`config.mk`:
```
export PLATFORM = asap7
export DESIGN_NAME = pipe_hazard_ctrl_flat
export DESIGN_NICKNAME = d
export VERILOG_FILES = /design/src/rtl/pipe_hazard_ctrl_if.sv /design/src/rtl/pipe_hazard_ctrl.sv /design/src/flat_wrapper.sv
export SDC_FILE = /design/constraint.sdc
export NUM_CORES = 1
export LEC_CHECK = 0
export ABC_AREA = 1
export BUFFER_PORTS_ARGS = -buffer_cell BUFx2_ASAP7_75t_R
export CORE_ASPECT_RATIO = 1.2
export CORE_UTILIZATION = 55
export CORNER = WC
export DETAILED_ROUTE_END_ITERATION = 8
export PLACE_DENSITY = 0.81
export SLEW_MARGIN = 5
export SYNTH_ARGS = -nofsm -noshare
export SYNTH_HDL_FRONTEND = slang
export SYNTH_SLANG_ARGS = --single-unit
export TNS_END_PERCENT = 5
```
`constraint.sdc`:
```
# times in ps, capacitances in fF
create_clock -name clk -period 860 [get_ports clk]
set_input_delay 172 -clock clk [delete_from_list [all_inputs] [get_ports clk]]
set_output_delay 172 -clock clk [all_outputs]
set_load 2 [all_outputs]
```
`src/rtl/pipe_hazard_ctrl_if.sv`:
```
// ---------------------------------------------------------------------------
// pipe_hazard_ctrl_if
// Bundle of pipeline-status inputs and pipeline-register controls exchanged
// between the five-stage datapath and the hazard sequencer.
//   Status from the datapath:
//     id_rs/id_rt, id_rs_used/id_rt_used : sources read by the ID instruction
//     ex_valid, ex_memread, ex_regwrt,
//     ex_write_reg                        : EX instruction (load / writer)
//     mem_valid, mem_branchtake, mem_jump,
//     mem_halt, mem_access                : MEM instruction
//     dmem_stall, dmem_done, imem_stall   : memory handshakes
//   Controls back to the datapath:
//     *_en  : pipeline register load enables (PC, IF/ID, ID/EX, EX/MEM, MEM/WB)
//     *_nop : load a NOP instead of the upstream value
//     redirect, halted, stall_cnt, flush_cnt
// ---------------------------------------------------------------------------
interface pipe_hazard_ctrl_if;
  logic [2:0]  id_rs;
  logic [2:0]  id_rt;
  logic        id_rs_used;
  logic        id_rt_used;
  logic        ex_valid;
  logic        ex_memread;
  logic        ex_regwrt;
  logic [2:0]  ex_write_reg;
  logic        mem_valid;
  logic        mem_branchtake;
  logic        mem_jump;
  logic        mem_halt;
  logic        mem_access;
  logic        dmem_stall;
  logic        dmem_done;
  logic        imem_stall;

  logic        pc_en;
  logic        ifid_en;
  logic        idex_en;
  logic        exmem_en;
  logic        memwb_en;
  logic        ifid_nop;
  logic        idex_nop;
  logic        exmem_nop;
  logic        memwb_nop;
  logic        redirect;
  logic        halted;
  logic [15:0] stall_cnt;
  logic [15:0] flush_cnt;

  // The datapath side drives status and consumes controls
  modport master (
    output id_rs, id_rt, id_rs_used, id_rt_used,
           ex_valid, ex_memread, ex_regwrt, ex_write_reg,
           mem_valid, mem_branchtake, mem_jump, mem_halt, mem_access,
           dmem_stall, dmem_done, imem_stall,
    input  pc_en, ifid_en, idex_en, exmem_en, memwb_en,
           ifid_nop, idex_nop, exmem_nop, memwb_nop,
           redirect, halted, stall_cnt, flush_cnt
  );

  // The hazard sequencer consumes status and drives controls
  modport slave (
    input  id_rs, id_rt, id_rs_used, id_rt_used,
           ex_valid, ex_memread, ex_regwrt, ex_write_reg,
           mem_valid, mem_branchtake, mem_jump, mem_halt, mem_access,
           dmem_stall, dmem_done, imem_stall,
    output pc_en, ifid_en, idex_en, exmem_en, memwb_en,
           ifid_nop, idex_nop, exmem_nop, memwb_nop,
           redirect, halted, stall_cnt, flush_cnt
  );
endinterface

```
`src/rtl/pipe_hazard_ctrl.sv`:
```
// ---------------------------------------------------------------------------
// pipe_hazard_ctrl
// Central stall/flush sequencer for the five-stage pipeline. Decides, every
// cycle, which pipeline registers load, which load a NOP, and whether the PC
// takes the MEM-stage redirect target. Tracks multi-cycle data-memory stalls
// and HALT with a small FSM, and keeps saturating stall/flush counters.
//   clk  : pipeline clock, rising edge
//   rst  : asynchronous active-low reset
//   bus  : pipe_hazard_ctrl_if.slave (status in, controls/counters out)
// ---------------------------------------------------------------------------
module pipe_hazard_ctrl (
  input  logic               clk,
  input  logic               rst,
  pipe_hazard_ctrl_if.slave  bus
);

  typedef enum logic [1:0] {RUN, DSTALL, HALT} state_t;

  state_t      r_state;
  state_t      w_nextState;
  logic [15:0] r_stallCnt;
  logic [15:0] r_flushCnt;

  logic w_dataStall, w_haltReq, w_redirectReq, w_loadUse;
  logic w_pcEn, w_ifidEn, w_idexEn, w_exmemEn, w_memwbEn;
  logic w_ifidNop, w_idexNop, w_exmemNop, w_memwbNop;
  logic w_redirect;

  // Raw hazard conditions seen this cycle; priority is applied further down.
  // The load-use check only fires for a real load that writes a register the
  // ID instruction actually reads.
  always_comb begin
    w_dataStall   = bus.mem_access & bus.mem_valid & bus.dmem_stall;
    w_haltReq     = bus.mem_valid & bus.mem_halt;
    w_redirectReq = bus.mem_valid & (bus.mem_branchtake | bus.mem_jump);
    w_loadUse     = bus.ex_valid & bus.ex_memread & bus.ex_regwrt &
                    ((bus.id_rs_used & (bus.id_rs == bus.ex_write_reg)) |
                     (bus.id_rt_used & (bus.id_rt == bus.ex_write_reg)));
  end

  // Pipeline control decode. Everything advances by default; the first
  // matching hazard in RUN overrides that. A data stall freezes everything
  // up to EX/MEM and pushes a bubble into MEM/WB until memory reports done.
  // Reset overrides all of it so the datapath sees NOPs everywhere.
  always_comb begin
    w_pcEn      = 1'b1;
    w_ifidEn    = 1'b1;
    w_idexEn    = 1'b1;
    w_exmemEn   = 1'b1;
    w_memwbEn   = 1'b1;
    w_ifidNop   = 1'b0;
    w_idexNop   = 1'b0;
    w_exmemNop  = 1'b0;
    w_memwbNop  = 1'b0;
    w_redirect  = 1'b0;
    w_nextState = r_state;
    case (r_state)
      RUN: begin
        if (w_dataStall) begin
          w_pcEn      = 1'b0;
          w_ifidEn    = 1'b0;
          w_idexEn    = 1'b0;
          w_exmemEn   = 1'b0;
          w_memwbNop  = 1'b1;
          w_nextState = DSTALL;
        end else if (w_haltReq) begin
          w_pcEn      = 1'b0;
          w_ifidNop   = 1'b1;
          w_idexNop   = 1'b1;
          w_exmemNop  = 1'b1;
          w_nextState = HALT;
        end else if (w_redirectReq) begin
          w_redirect  = 1'b1;
          w_ifidNop   = 1'b1;
          w_idexNop   = 1'b1;
          w_exmemNop  = 1'b1;
        end else if (w_loadUse) begin
          w_pcEn      = 1'b0;
          w_ifidEn    = 1'b0;
          w_idexNop   = 1'b1;
        end else if (bus.imem_stall) begin
          w_pcEn      = 1'b0;
          w_ifidNop   = 1'b1;
        end
      end
      DSTALL: begin
        if (!bus.dmem_done) begin
          w_pcEn      = 1'b0;
          w_ifidEn    = 1'b0;
          w_idexEn    = 1'b0;
          w_exmemEn   = 1'b0;
          w_memwbNop  = 1'b1;
        end else begin
          w_nextState = RUN;
        end
      end
      HALT: begin
        w_pcEn    = 1'b0;
        w_ifidEn  = 1'b0;
        w_idexEn  = 1'b0;
        w_exmemEn = 1'b0;
        w_memwbEn = 1'b0;
      end
      default: w_nextState = RUN;
    endcase
    if (!rst) begin
      w_pcEn      = 1'b0;
      w_ifidEn    = 1'b0;
      w_idexEn    = 1'b0;
      w_exmemEn   = 1'b0;
      w_memwbEn   = 1'b0;
      w_ifidNop   = 1'b1;
      w_idexNop   = 1'b1;
      w_exmemNop  = 1'b1;
      w_memwbNop  = 1'b1;
      w_redirect  = 1'b0;
      w_nextState = RUN;
    end
  end

  // State and performance counters. A stall cycle is any non-HALT cycle that
  // holds the PC; a flush is any redirect cycle. Both stop at all-ones.
  always_ff @(posedge clk or negedge rst) begin
    if (!rst) begin
      r_state    <= RUN;
      r_stallCnt <= 16'd0;
      r_flushCnt <= 16'd0;
    end else begin
      r_state <= w_nextState;
      if ((r_state != HALT) && !w_pcEn && (r_stallCnt != 16'hFFFF))
        r_stallCnt <= r_stallCnt + 16'd1;
      if (w_redirect && (r_flushCnt != 16'hFFFF))
        r_flushCnt <= r_flushCnt + 16'd1;
    end
  end

  assign bus.pc_en     = w_pcEn;
  assign bus.ifid_en   = w_ifidEn;
  assign bus.idex_en   = w_idexEn;
  assign bus.exmem_en  = w_exmemEn;
  assign bus.memwb_en  = w_memwbEn;
  assign bus.ifid_nop  = w_ifidNop;
  assign bus.idex_nop  = w_idexNop;
  assign bus.exmem_nop = w_exmemNop;
  assign bus.memwb_nop = w_memwbNop;
  assign bus.redirect  = w_redirect;
  assign bus.halted    = (r_state == HALT);
  assign bus.stall_cnt = r_stallCnt;
  assign bus.flush_cnt = r_flushCnt;

endmodule

```
`src/flat_wrapper.sv`:
```
// flat-port wrapper written by rule: the top's interface ports become plain ports
module pipe_hazard_ctrl_flat 
  (clk, rst, bus_id_rs, bus_id_rt, bus_id_rs_used, bus_id_rt_used, bus_ex_valid, bus_ex_memread, bus_ex_regwrt, bus_ex_write_reg, bus_mem_valid, bus_mem_branchtake, bus_mem_jump, bus_mem_halt, bus_mem_access, bus_dmem_stall, bus_dmem_done, bus_imem_stall, bus_pc_en, bus_ifid_en, bus_idex_en, bus_exmem_en, bus_memwb_en, bus_ifid_nop, bus_idex_nop, bus_exmem_nop, bus_memwb_nop, bus_redirect, bus_halted, bus_stall_cnt, bus_flush_cnt);
  pipe_hazard_ctrl_if bus_i ();
  input  logic clk;
  input  logic rst;
  input wire logic [$bits(bus_i.id_rs)-1:0] bus_id_rs;
  input wire logic [$bits(bus_i.id_rt)-1:0] bus_id_rt;
  input wire logic [$bits(bus_i.id_rs_used)-1:0] bus_id_rs_used;
  input wire logic [$bits(bus_i.id_rt_used)-1:0] bus_id_rt_used;
  input wire logic [$bits(bus_i.ex_valid)-1:0] bus_ex_valid;
  input wire logic [$bits(bus_i.ex_memread)-1:0] bus_ex_memread;
  input wire logic [$bits(bus_i.ex_regwrt)-1:0] bus_ex_regwrt;
  input wire logic [$bits(bus_i.ex_write_reg)-1:0] bus_ex_write_reg;
  input wire logic [$bits(bus_i.mem_valid)-1:0] bus_mem_valid;
  input wire logic [$bits(bus_i.mem_branchtake)-1:0] bus_mem_branchtake;
  input wire logic [$bits(bus_i.mem_jump)-1:0] bus_mem_jump;
  input wire logic [$bits(bus_i.mem_halt)-1:0] bus_mem_halt;
  input wire logic [$bits(bus_i.mem_access)-1:0] bus_mem_access;
  input wire logic [$bits(bus_i.dmem_stall)-1:0] bus_dmem_stall;
  input wire logic [$bits(bus_i.dmem_done)-1:0] bus_dmem_done;
  input wire logic [$bits(bus_i.imem_stall)-1:0] bus_imem_stall;
  output wire logic [$bits(bus_i.pc_en)-1:0] bus_pc_en;
  output wire logic [$bits(bus_i.ifid_en)-1:0] bus_ifid_en;
  output wire logic [$bits(bus_i.idex_en)-1:0] bus_idex_en;
  output wire logic [$bits(bus_i.exmem_en)-1:0] bus_exmem_en;
  output wire logic [$bits(bus_i.memwb_en)-1:0] bus_memwb_en;
  output wire logic [$bits(bus_i.ifid_nop)-1:0] bus_ifid_nop;
  output wire logic [$bits(bus_i.idex_nop)-1:0] bus_idex_nop;
  output wire logic [$bits(bus_i.exmem_nop)-1:0] bus_exmem_nop;
  output wire logic [$bits(bus_i.memwb_nop)-1:0] bus_memwb_nop;
  output wire logic [$bits(bus_i.redirect)-1:0] bus_redirect;
  output wire logic [$bits(bus_i.halted)-1:0] bus_halted;
  output wire logic [$bits(bus_i.stall_cnt)-1:0] bus_stall_cnt;
  output wire logic [$bits(bus_i.flush_cnt)-1:0] bus_flush_cnt;
  assign bus_i.id_rs = bus_id_rs;
  assign bus_i.id_rt = bus_id_rt;
  assign bus_i.id_rs_used = bus_id_rs_used;
  assign bus_i.id_rt_used = bus_id_rt_used;
  assign bus_i.ex_valid = bus_ex_valid;
  assign bus_i.ex_memread = bus_ex_memread;
  assign bus_i.ex_regwrt = bus_ex_regwrt;
  assign bus_i.ex_write_reg = bus_ex_write_reg;
  assign bus_i.mem_valid = bus_mem_valid;
  assign bus_i.mem_branchtake = bus_mem_branchtake;
  assign bus_i.mem_jump = bus_mem_jump;
  assign bus_i.mem_halt = bus_mem_halt;
  assign bus_i.mem_access = bus_mem_access;
  assign bus_i.dmem_stall = bus_dmem_stall;
  assign bus_i.dmem_done = bus_dmem_done;
  assign bus_i.imem_stall = bus_imem_stall;
  assign bus_pc_en = bus_i.pc_en;
  assign bus_ifid_en = bus_i.ifid_en;
  assign bus_idex_en = bus_i.idex_en;
  assign bus_exmem_en = bus_i.exmem_en;
  assign bus_memwb_en = bus_i.memwb_en;
  assign bus_ifid_nop = bus_i.ifid_nop;
  assign bus_idex_nop = bus_i.idex_nop;
  assign bus_exmem_nop = bus_i.exmem_nop;
  assign bus_memwb_nop = bus_i.memwb_nop;
  assign bus_redirect = bus_i.redirect;
  assign bus_halted = bus_i.halted;
  assign bus_stall_cnt = bus_i.stall_cnt;
  assign bus_flush_cnt = bus_i.flush_cnt;
  pipe_hazard_ctrl u_core (.clk(clk), .rst(rst), .bus(bus_i));
endmodule
```
==> flow_summary.yaml, run 1 <==
sta:
  tightest_slew_ps: 248
  hold_violations: 0
  finClkSkew_ps: 8.93
  holdWs_ps: 86.0
  fin_crit_sh: 0.706
  layout_min_cycle_time_ps: 607
  fmax_mhz: 1650
  rsz0062_at_grt: "no"
  worst_slack_ps: 253
  slew_headroom: 0.226
  setup_viol: 0
  final.setup.tns_ps: 0
  drv_slew: 0
clock_network:
  tritoncts: "built"
  insertion_delay_ps: 79
  clock-root-buffer: "BUFx2"
  cts.clk_slew.worst_paths_ps: 59
  post_cts_resized: 0
  cts.sink_count: 34
  cts_buffer_depth: 2
  cts-buffers-inserted: 5
  htree_levels: 2
  cts_setup_buffers: 0
  cts_hold_buf: 0
yosys:
  synth_ff_type: "DFFASRHQNx1"
  synth_cell_types: 35
  synth_seq_area_share: 0.325
  synth-seq-cells: 34
  yosys_warnings: 1
  postSynthAreaPerCell_um2: 0.133
  syn_inst: 298
  synthArstFlopShare: 1.00
  netlist_area_um2: 39.7
floorplanning:
  start_util: 0.560
  dieHeight_um: 11.3
  die-area_um2: 110
  coreArea_um2: 70.9
  placementRows: 34
  die_width_um: 9.76
  io_pins: 67
setup_path:
  worstSetupEndpointType: "output port"
  worstSetupPathType: "in -> out"
  cp.required_ps: 688
  cpPeakStageDelay_ps: 60
  regToRegEndpoint: "u_core.bus.flush_cnt[9]$_DFFE_PN0P_"
  timing.rr.start: "u_core.bus.flush_cnt[1]$_DFFE_PN0P_"
  start_kind: "input port"
  critPathTopFamily: "compound AO/OA/AOI/OAI gates"
  r2r_cells: 9
  critPathBufInv: 2
  slowest_stage: "XNOR2x2"
  cp_common_cell: "BUFx2"
  cp_max_fo: 4
  cp.arrival_ps: 435
  worst-r2r-setup-slack_ps: 305
  path_cells: "BUFx2, XNOR2x2, NAND2x1, NOR2x1, OAI21x1, OA21x2, AO21x1, BUFx2"
detailed_routing:
  drc: 0
  drtIter0Drc: 35
  wl_um: 666
  viasPerCell: 5.80
  drtAntennaViolNets: 0
  wire_per_inst_um: 1.42
  vias: 2721
  first_pass_iters: 3
power_and_ir_drop:
  power.leakage_nw: 502
  peakVddDrop_mv: 1.07
  power_density_mw_per_mm2: 3160
  finalPower_mw: 0.151
min_path:
  hold_depth: 1
  hold_path.class: "reg -> reg"
  holdPathEnd: "u_core.bus.flush_cnt[7]$_DFFE_PN0P_"
  hp-start: "u_core.bus.flush_cnt[7]$_DFFE_PN0P_"
run:
  cap_violations: 0
placed_design:
  routabilityCongestion: 0.544
  placed_cell_area_um2: 47.2
  io_buffers: 66
  hpwl_um: 540
  dp_slack_ps: 254
global_route:
  grt_overflow: 0
  grt_start_max_net_pins: 35
  grt_use_total: 0.0794
  grt_pass1_vias: 2746
  grt_pass1_wl_um: 1160
run_status:
  status: "complete, no violations"
finish:
  num_antenna_cells: 0
  final_net_count: 424
  layout-drive-gt1-share: 0.354
  final_area_um2: 47.8
  area_growth_pct: 20.5
[cell usage in the layout, fill, tap and decap left out, types with 6 or more instances in the layout]
master and instances:
AND2x2 9, AND3x1 8, AO21x1 9, AOI21x1 13, BUFx2 73, DFFASRHQNx1 34
INVx1 44, INVx2 9, NAND2x1 32, NOR2x1 30, NOR2x2 7, OAI21x1 40
TIEHIx1 34, XNOR2x2 7, XOR2x1 6, XOR2x2 16
[per-stage QoR]
stage	instances	util
final	469	0.675
after global routing	469	0.675
after CTS	469	0.675
after detailed placement	461	0.666
after global placement	461	0.666
after floorplan	331	-
[power by group]
part | leakage [nW] | switching, mW | internal [mW]
logic | 421 | 0.0456 | 0.0341
clock network | 8.60 | 0.0137 | 0.00612
registers | 72.6 | 0.0114 | 0.0398
total | 502 | 0.0708 | 0.0801
[state kept, by name, summed over array words and instances (netlist names)]
register	count
u_core.bus.flush_cnt	16
u_core.bus.stall_cnt	16
u_core.r_state	2
[kinds of logic after synthesis]
group                  after synthesis  synth area share
AO/OA/AOI/OAI                       68             0.195
XOR/XNOR                            29             0.119
buffers and inverters               61            0.0874
flip-flops                          34             0.325
other                                1           0.00110
AND/OR/NAND/NOR                    105             0.272
[Yosys cell counts (6+ instances only)]
| library cell | instances | area share |
|---|---|---|
| NOR2x2 | 7 | 0.026 |
| NAND2x1 | 32 | 0.071 |
| AO21x1 | 9 | 0.020 |
| XOR2x2 | 16 | 0.065 |
| AOI21x1 | 13 | 0.038 |
| OAI21x1 | 40 | 0.12 |
| AND2x2 | 9 | 0.020 |
| DFFASRHQNx1 | 34 | 0.32 |
| INVx1 | 44 | 0.048 |
| AND3x1 | 8 | 0.018 |
| XOR2x1 | 6 | 0.026 |
| XNOR2x2 | 7 | 0.028 |
| INVx2 | 9 | 0.013 |
| NOR2x1 | 30 | 0.066 |
[metal layers]
metal,wire length (µm),track usage
M2,238,0.164
M3,331,0.164
M5,28,0.0259
M7,0,0
M6,0,0
M4,67,0.0340
[layout make-up]
| class | instances | area, µm² |
|---|---|---|
| timing repair buffer | 68 | 4.96 |
| inverter | 55 | 2.61 |
| tap | 68 | 1.98 |
| tie | 34 | 1.49 |
| clock inverter | 3 | 0.248 |
| multi-input combinational | 202 | 23.3 |
| clock buffer | 5 | 0.365 |
| fill | 381 | 23.1 |
| sequential | 34 | 12.9 |
[worst max-delay path by stage]
stage	startpoint	slack, ps	to	depth (start not counted)
after floorplan	bus_mem_valid	314	bus_idex_en	6
after global placement	bus_ex_write_reg[0]	256	bus_ifid_en	8
after detailed placement	bus_ex_write_reg[2]	254	bus_ifid_en	8
after CTS	bus_ex_write_reg[2]	252	bus_ifid_en	8
after global routing	bus_ex_write_reg[0]	242	bus_ifid_en	8
final	bus_ex_write_reg[2]	253	bus_ifid_nop	8
Note: power is estimated with default switching activity, not from simulation.
==> run 2: changes to the inputs <==
==> constraint.sdc (replaced) <==
# times in ps, capacitances in fF
create_clock -name clk -period 630 [get_ports clk]
set_input_delay 126 -clock clk [delete_from_list [all_inputs] [get_ports clk]]
set_output_delay 126 -clock clk [all_outputs]
set_load 2 [all_outputs]
==> run 2 against run 1 <==
Compared with the run above:
- clock skew shrank 0.40 ps
- core utilization grew 0.41 points
- global-route usage barely moved
- hold slack got worse by 0.56 ps
- die area did not move
- total power grew 38%
- combinational power up 38%
- sequential share of layout area shrank 0.16 points
- sequential power increased by 37%
- highest routed layer unchanged
==> flow_summary.yaml, run 2 (synthesis gave the netlist of run 1 again) <==
floorplanning:
  start_util: 0.560
  coreArea_um2: 70.9
  dieHeight_um: 11.3
  die-area_um2: 110
  io_pins: 67
  placementRows: 34
  die_width_um: 9.76
setup_path:
  worstSetupEndpointType: "output port"
  cp.arrival_ps: 422
  timing.rr.start: "u_core.bus.flush_cnt[1]$_DFFE_PN0P_"
  cp.required_ps: 504
  worstSetupPathType: "reg -> out"
  regToRegEndpoint: "u_core.bus.flush_cnt[2]$_DFFE_PN0P_"
  worst-r2r-setup-slack_ps: 113
  cp_max_fo: 6
  start_kind: "register"
  r2r_cells: 8
detailed_routing:
  wl_um: 679
  drc: 0
  viasPerCell: 5.82
  drtIter0Drc: 17
  first_pass_iters: 3
  drtAntennaViolNets: 0
  vias: 2739
  wire_per_inst_um: 1.44
run_status:
  status: "complete, no violations"
min_path:
  holdPathEnd: "u_core.r_state[1]$_DFFE_PN0P_"
  hp-start: "rst"
  hold_path.class: "in -> reg"
  hold_depth: 3
clock_network:
  cts-buffers-inserted: 5
  cts.sink_count: 34
  cts_hold_buf: 0
  clock-root-buffer: "BUFx2"
  cts.clk_slew.worst_paths_ps: 58
  cts_buffer_depth: 2
  tritoncts: "built"
  insertion_delay_ps: 80
  htree_levels: 2
  cts_setup_buffers: 0
  post_cts_resized: 0
power_and_ir_drop:
  power.leakage_nw: 511
  finalPower_mw: 0.209
  power_density_mw_per_mm2: 4340
  peakVddDrop_mv: 1.19
run:
  cap_violations: 0
placed_design:
  hpwl_um: 555
  io_buffers: 66
  placed_cell_area_um2: 47.5
  routabilityCongestion: 0.550
sta:
  setup_viol: 0
  fin_crit_sh: 0.870
  fmax_mhz: 1820
  layout_min_cycle_time_ps: 548
  finClkSkew_ps: 8.53
  hold_violations: 0
  holdWs_ps: 85.4
  drv_slew: 0
  slew_headroom: 0.276
  rsz0062_at_grt: "no"
  final.setup.tns_ps: 0
  tightest_slew_ps: 232
finish:
  layout-drive-gt1-share: 0.357
  area_growth_pct: 21.2
  num_antenna_cells: 0
  area.sequential_um2: 12.9
  final_net_count: 426
  nFillCells: 403
  multiInputGateArea_um2: 23.3
  final_area_um2: 48.1
  final_common_cell: "BUFx2"
  layout_common_cells: "BUFx2 (73), INVx1 (44), OAI21x1 (40)"
global_route:
  grt_use_total: 0.0796
  grt_pass1_vias: 2682
  grt_pass1_wl_um: 1160
  grt_overflow: 0
  grt_start_max_net_pins: 35
[run 2: cell types whose count changed in the layout (fill, tap and decap cells not counted)]
cell	delta
BUFx6f	+2
[run 2: worst max-delay path, cell delays in order (launching register included)]
cell and delay (ps):
DFFASRHQNx1 132, AND3x2 49, NAND2x2 26, INVx1 19, NAND2x1 44, INVx2 30, BUFx2 40
[run 2: per-layer routing]
layer	routed length (µm)	up-vias	GRT usage	share of wire
M3	348	130	0.167	0.51
M4	64	34	0.0388	0.094
M5	30	0	0.0266	0.044
M6	0	0	0	0
M2	236	1489	0.157	0.35
M7	0	-	0	0
M1	-	1086	-	-
[run 2: area by class of cell]
cell class,instances,share of cell area
multi-input cells,202,0.484
flip-flops and latches,34,0.268
repair buffers,70,0.109
inverters,55,0.0542
well taps,68,0.0412
tie cells,34,0.0309
clock buffers,5,0.00757
clock inverters,3,0.00515
[run 2: power breakdown]
| part | switching (mW) | internal, mW | total [mW] |
|---|---|---|---|
| registers | 0.0158 | 0.0544 | 0.0703 |
| logic | 0.0627 | 0.0480 | 0.111 |
| clock network | 0.0192 | 0.00838 | 0.0276 |
[run 2: how the worst max path moves through the flow]
stage / cells after the start / end / start / slack (ps)
after detailed placement: 8 / bus_ifid_en / bus_ex_write_reg[0] / 113
final: 6 / bus_redirect / u_core.r_state[1]$_DFFE_PN0P_ / 82
after CTS: 6 / bus_redirect / u_core.r_state[1]$_DFFE_PN0P_ / 81
after floorplan: 6 / bus_idex_en / bus_mem_valid / 176
after global routing: 6 / bus_redirect / u_core.r_state[1]$_DFFE_PN0P_ / 64
after global placement: 8 / bus_ifid_en / bus_ex_write_reg[0] / 112
[run 2: per-stage QoR]
| step | setup slack [ps] | cells | utilization |
|---|---|---|---|
| CTS | 80.9 | 471 | 0.679 |
| global placement | 112 | 463 | 0.670 |
| detailed placement | 113 | 463 | 0.670 |
| floorplan | 176 | 331 | - |
| global route | 63.5 | 471 | 0.679 |
| finish | 81.7 | 471 | 0.679 |
==> run 3: changes to the inputs <==
--- a/config.mk
+++ b/config.mk
@@ -5,13 +5,13 @@
 export SDC_FILE = /design/constraint.sdc
 export NUM_CORES = 1
 export LEC_CHECK = 0
-export ABC_AREA = 1
+export ABC_AREA = 0
 export BUFFER_PORTS_ARGS = -buffer_cell BUFx2_ASAP7_75t_R
-export CORE_ASPECT_RATIO = 1.2
-export CORE_UTILIZATION = 55
+export CORE_ASPECT_RATIO = 2
+export CORE_UTILIZATION = 53
 export CORNER = WC
 export DETAILED_ROUTE_END_ITERATION = 8
-export PLACE_DENSITY = 0.81
+export PLACE_DENSITY = 0.82
 export SLEW_MARGIN = 5
 export SYNTH_ARGS = -nofsm -noshare
 export SYNTH_HDL_FRONTEND = slang
==> run 3 against run 2 <==
Compared with the run above:
- clock skew decreased by 1.3 ps
- flip-flop and latch count unchanged
- maximum frequency decreased by 8.9%
- final cell count decreased by 18%
- highest routed layer unchanged
- first-iteration DRC count increased by 88%
==> flow_summary.yaml, run 3 <==
setup_path:
  cp.arrival_ps: 652
  r2r_cells: 6
  critPathTopFamily: "simple AND/OR/NAND/NOR gates"
  start_kind: "register"
  critPathBufInv: 0
  cp.required_ps: 680
  timing.rr.start: "u_core.bus.stall_cnt[1]$_DFFE_PN0P_"
  cp_common_cell: "OR5x1"
  path_cells: "OR5x1, OR4x2, OR5x1, NOR2x1, OR5x2, XNOR2x2"
  cp_max_fo: 13
  worstSetupEndpointType: "register"
  cpPeakStageDelay_ps: 119
  worst-r2r-setup-slack_ps: 28
  slowest_stage: "DFFASRHQNx1"
  regToRegEndpoint: "u_core.bus.stall_cnt[10]$_DFFE_PN0P_"
  worstSetupPathType: "reg -> reg"
detailed_routing:
  wire_per_inst_um: 1.50
  viasPerCell: 5.61
  first_pass_iters: 2
  drtIter0Drc: 32
  vias: 2153
  drtAntennaViolNets: 0
  wl_um: 576
  drc: 0
sta:
  finClkSkew_ps: 7.28
  rsz0062_at_grt: "no"
  tightest_slew_ps: 190
  setup_viol: 0
  holdWs_ps: 75.9
  slew_headroom: 0.406
  drv_slew: 0
  hold_violations: 0
  final.setup.tns_ps: 0
  layout_min_cycle_time_ps: 602
  fmax_mhz: 1660
  fin_crit_sh: 0.956
placed_design:
  place_inst: 376
  routabilityCongestion: 0.557
  hpwl_um: 481
  io_buffers: 66
finish:
  instances_no_fill: 384
  area_growth_pct: 31.4
  final_net_count: 331
  nFillCells: 300
  layout-drive-gt1-share: 0.412
  num_antenna_cells: 0
  fin_util: 0.725
  layout_common_cells: "BUFx2 (74), INVx1 (41), DFFASRHQNx1 (34), TIEHIx1 (34), XNOR2x2 (16)"
  final_common_cell: "BUFx2"
clock_network:
  cts-buffers-inserted: 5
  post_cts_resized: 0
  htree_levels: 2
  cts.sink_count: 34
  cts.clk_slew.worst_paths_ps: 49
  cts_setup_buffers: 0
  cts_hold_buf: 0
  clock-root-buffer: "BUFx2"
  cts_buffer_depth: 2
  tritoncts: "built"
  insertion_delay_ps: 76
floorplanning:
  start_util: 0.552
  die_width_um: 7.26
  io_pins: 67
  dieHeight_um: 12.5
  placementRows: 38
  die-area_um2: 91.0
  coreArea_um2: 53.2
power_and_ir_drop:
  p_int_mw: 0.113
  p_switching_mw: 0.0625
  power.leakage_nw: 375
  pwr-share-clk: 0.198
  peakVddDrop_mv: 3.01
  finalPower_mw: 0.176
  seq_power_share: 0.412
  power_density_mw_per_mm2: 4560
  comb_power_share: 0.391
  sw_frac_of_total: 0.355
yosys:
  postSynthAreaPerCell_um2: 0.145
  synthArstFlopShare: 1.00
  synth_top_cell_by_area: "DFFASRHQNx1"
  synth-seq-cells: 34
  syn_inst: 202
  yosysTopAreaCellShare: 0.439
  yosys_warnings: 1
  netlist_area_um2: 29.4
  ys_top_cells_by_count: "INVx1 (41), DFFASRHQNx1 (34), XNOR2x2 (16)"
  synth.area.top_cells: "DFFASRHQNx1 (44%), XNOR2x2 (8.7%), INVx1 (6.1%), XNOR2x1 (6.0%), OAI21x1 (4.4%)"
  synth_most_common_cell: "INVx1"
  synth_cell_types: 29
  synth_seq_area_share: 0.439
  synth_ff_type: "DFFASRHQNx1"
min_path:
  hold_path.class: "in -> async"
run_status:
  status: "complete, no violations"
global_route:
  grt_pass1_vias: 2187
  grt_use_total: 0.0800
  grt_start_max_net_pins: 30
  grt_overflow: 0
  grt_pass1_wl_um: 939
run:
  cap_violations: 0
-- run 3: cell count changes in the layout (fill, tap and decap cells not counted), moves of 10 or more --
cell,previous run,this run
AOI21x1,13,1
NAND2x1,32,5
NOR2x1,30,5
OAI21x1,40,11
XNOR2x1,0,10
XOR2x2,16,0
-- run 3: worst max-delay path by stage --
stage	to	startpoint	slack [ps]	depth (start not counted)
floorplan	u_core.bus.stall_cnt[8]$_DFFE_PN0P_	u_core.bus.stall_cnt[0]$_DFFE_PN0P_	80	7
global placement	u_core.bus.stall_cnt[7]$_DFFE_PN0P_	u_core.bus.stall_cnt[1]$_DFFE_PN0P_	53	6
detailed placement	u_core.bus.stall_cnt[10]$_DFFE_PN0P_	u_core.bus.stall_cnt[1]$_DFFE_PN0P_	40	6
CTS	u_core.bus.stall_cnt[10]$_DFFE_PN0P_	u_core.bus.stall_cnt[1]$_DFFE_PN0P_	31	6
global route	u_core.bus.stall_cnt[10]$_DFFE_PN0P_	u_core.bus.stall_cnt[1]$_DFFE_PN0P_	11	6
finish	u_core.bus.stall_cnt[10]$_DFFE_PN0P_	u_core.bus.stall_cnt[1]$_DFFE_PN0P_	28	6
-- run 3: power by group through the flow --
stage | clock, mW | combinational, mW | sequential (mW)
floorplan | 0 | 0.0465 | 0.0723
global placement | 0 | 0.0683 | 0.0730
detailed placement | 0 | 0.0690 | 0.0735
CTS | 0.0351 | 0.0693 | 0.0723
global route | 0.0364 | 0.0723 | 0.0733
finish | 0.0347 | 0.0687 | 0.0724
-- run 3: cell families after synthesis --
kind of cell	after synthesis	share of synthesized area
compound gates	25	0.0948
xor+xnor	26	0.147
buf+inv	45	0.0735
flops	34	0.439
other cells	1	0.00149
simple gates	71	0.244
-- run 3: through the flow --
stage	instance area [µm²]	setup slack [ps]
after CTS	38.6	30.6
after detailed placement	37.7	40.2
final	38.6	27.8
after floorplan	30.8	80.4
after global placement	37.7	53.4
after global routing	38.6	11.0
-- run 3: area by class of cell --
type,instances,area (µm²),share of cell area
clock buffer,8,0.889,0.0231
inverter,41,1.79,0.0465
multi-input combinational,122,14.3,0.370
sequential,34,12.9,0.334
tap,76,2.22,0.0574
tie,34,1.49,0.0385
timing repair buffer,69,5.03,0.130
-- run 3: metal layers --
layer  vias up  global-route usage  share of wire  routed length, µm
M2        1117               0.138           0.27                155
M3         163               0.182           0.55                316
M6           0                   0              0                  0
M5           0              0.0325          0.071                 41
M4          43              0.0339           0.11                 62
M7           -                   0              0                  0
M1         830                   -              -                  -
-- run 3: worst register-to-register path: stages (launching register included) --
cell,delay (ps)
DFFASRHQNx1,119
OR5x1,92
OR4x2,86
OR5x1,99
NOR2x1,78
OR5x2,69
XNOR2x2,34
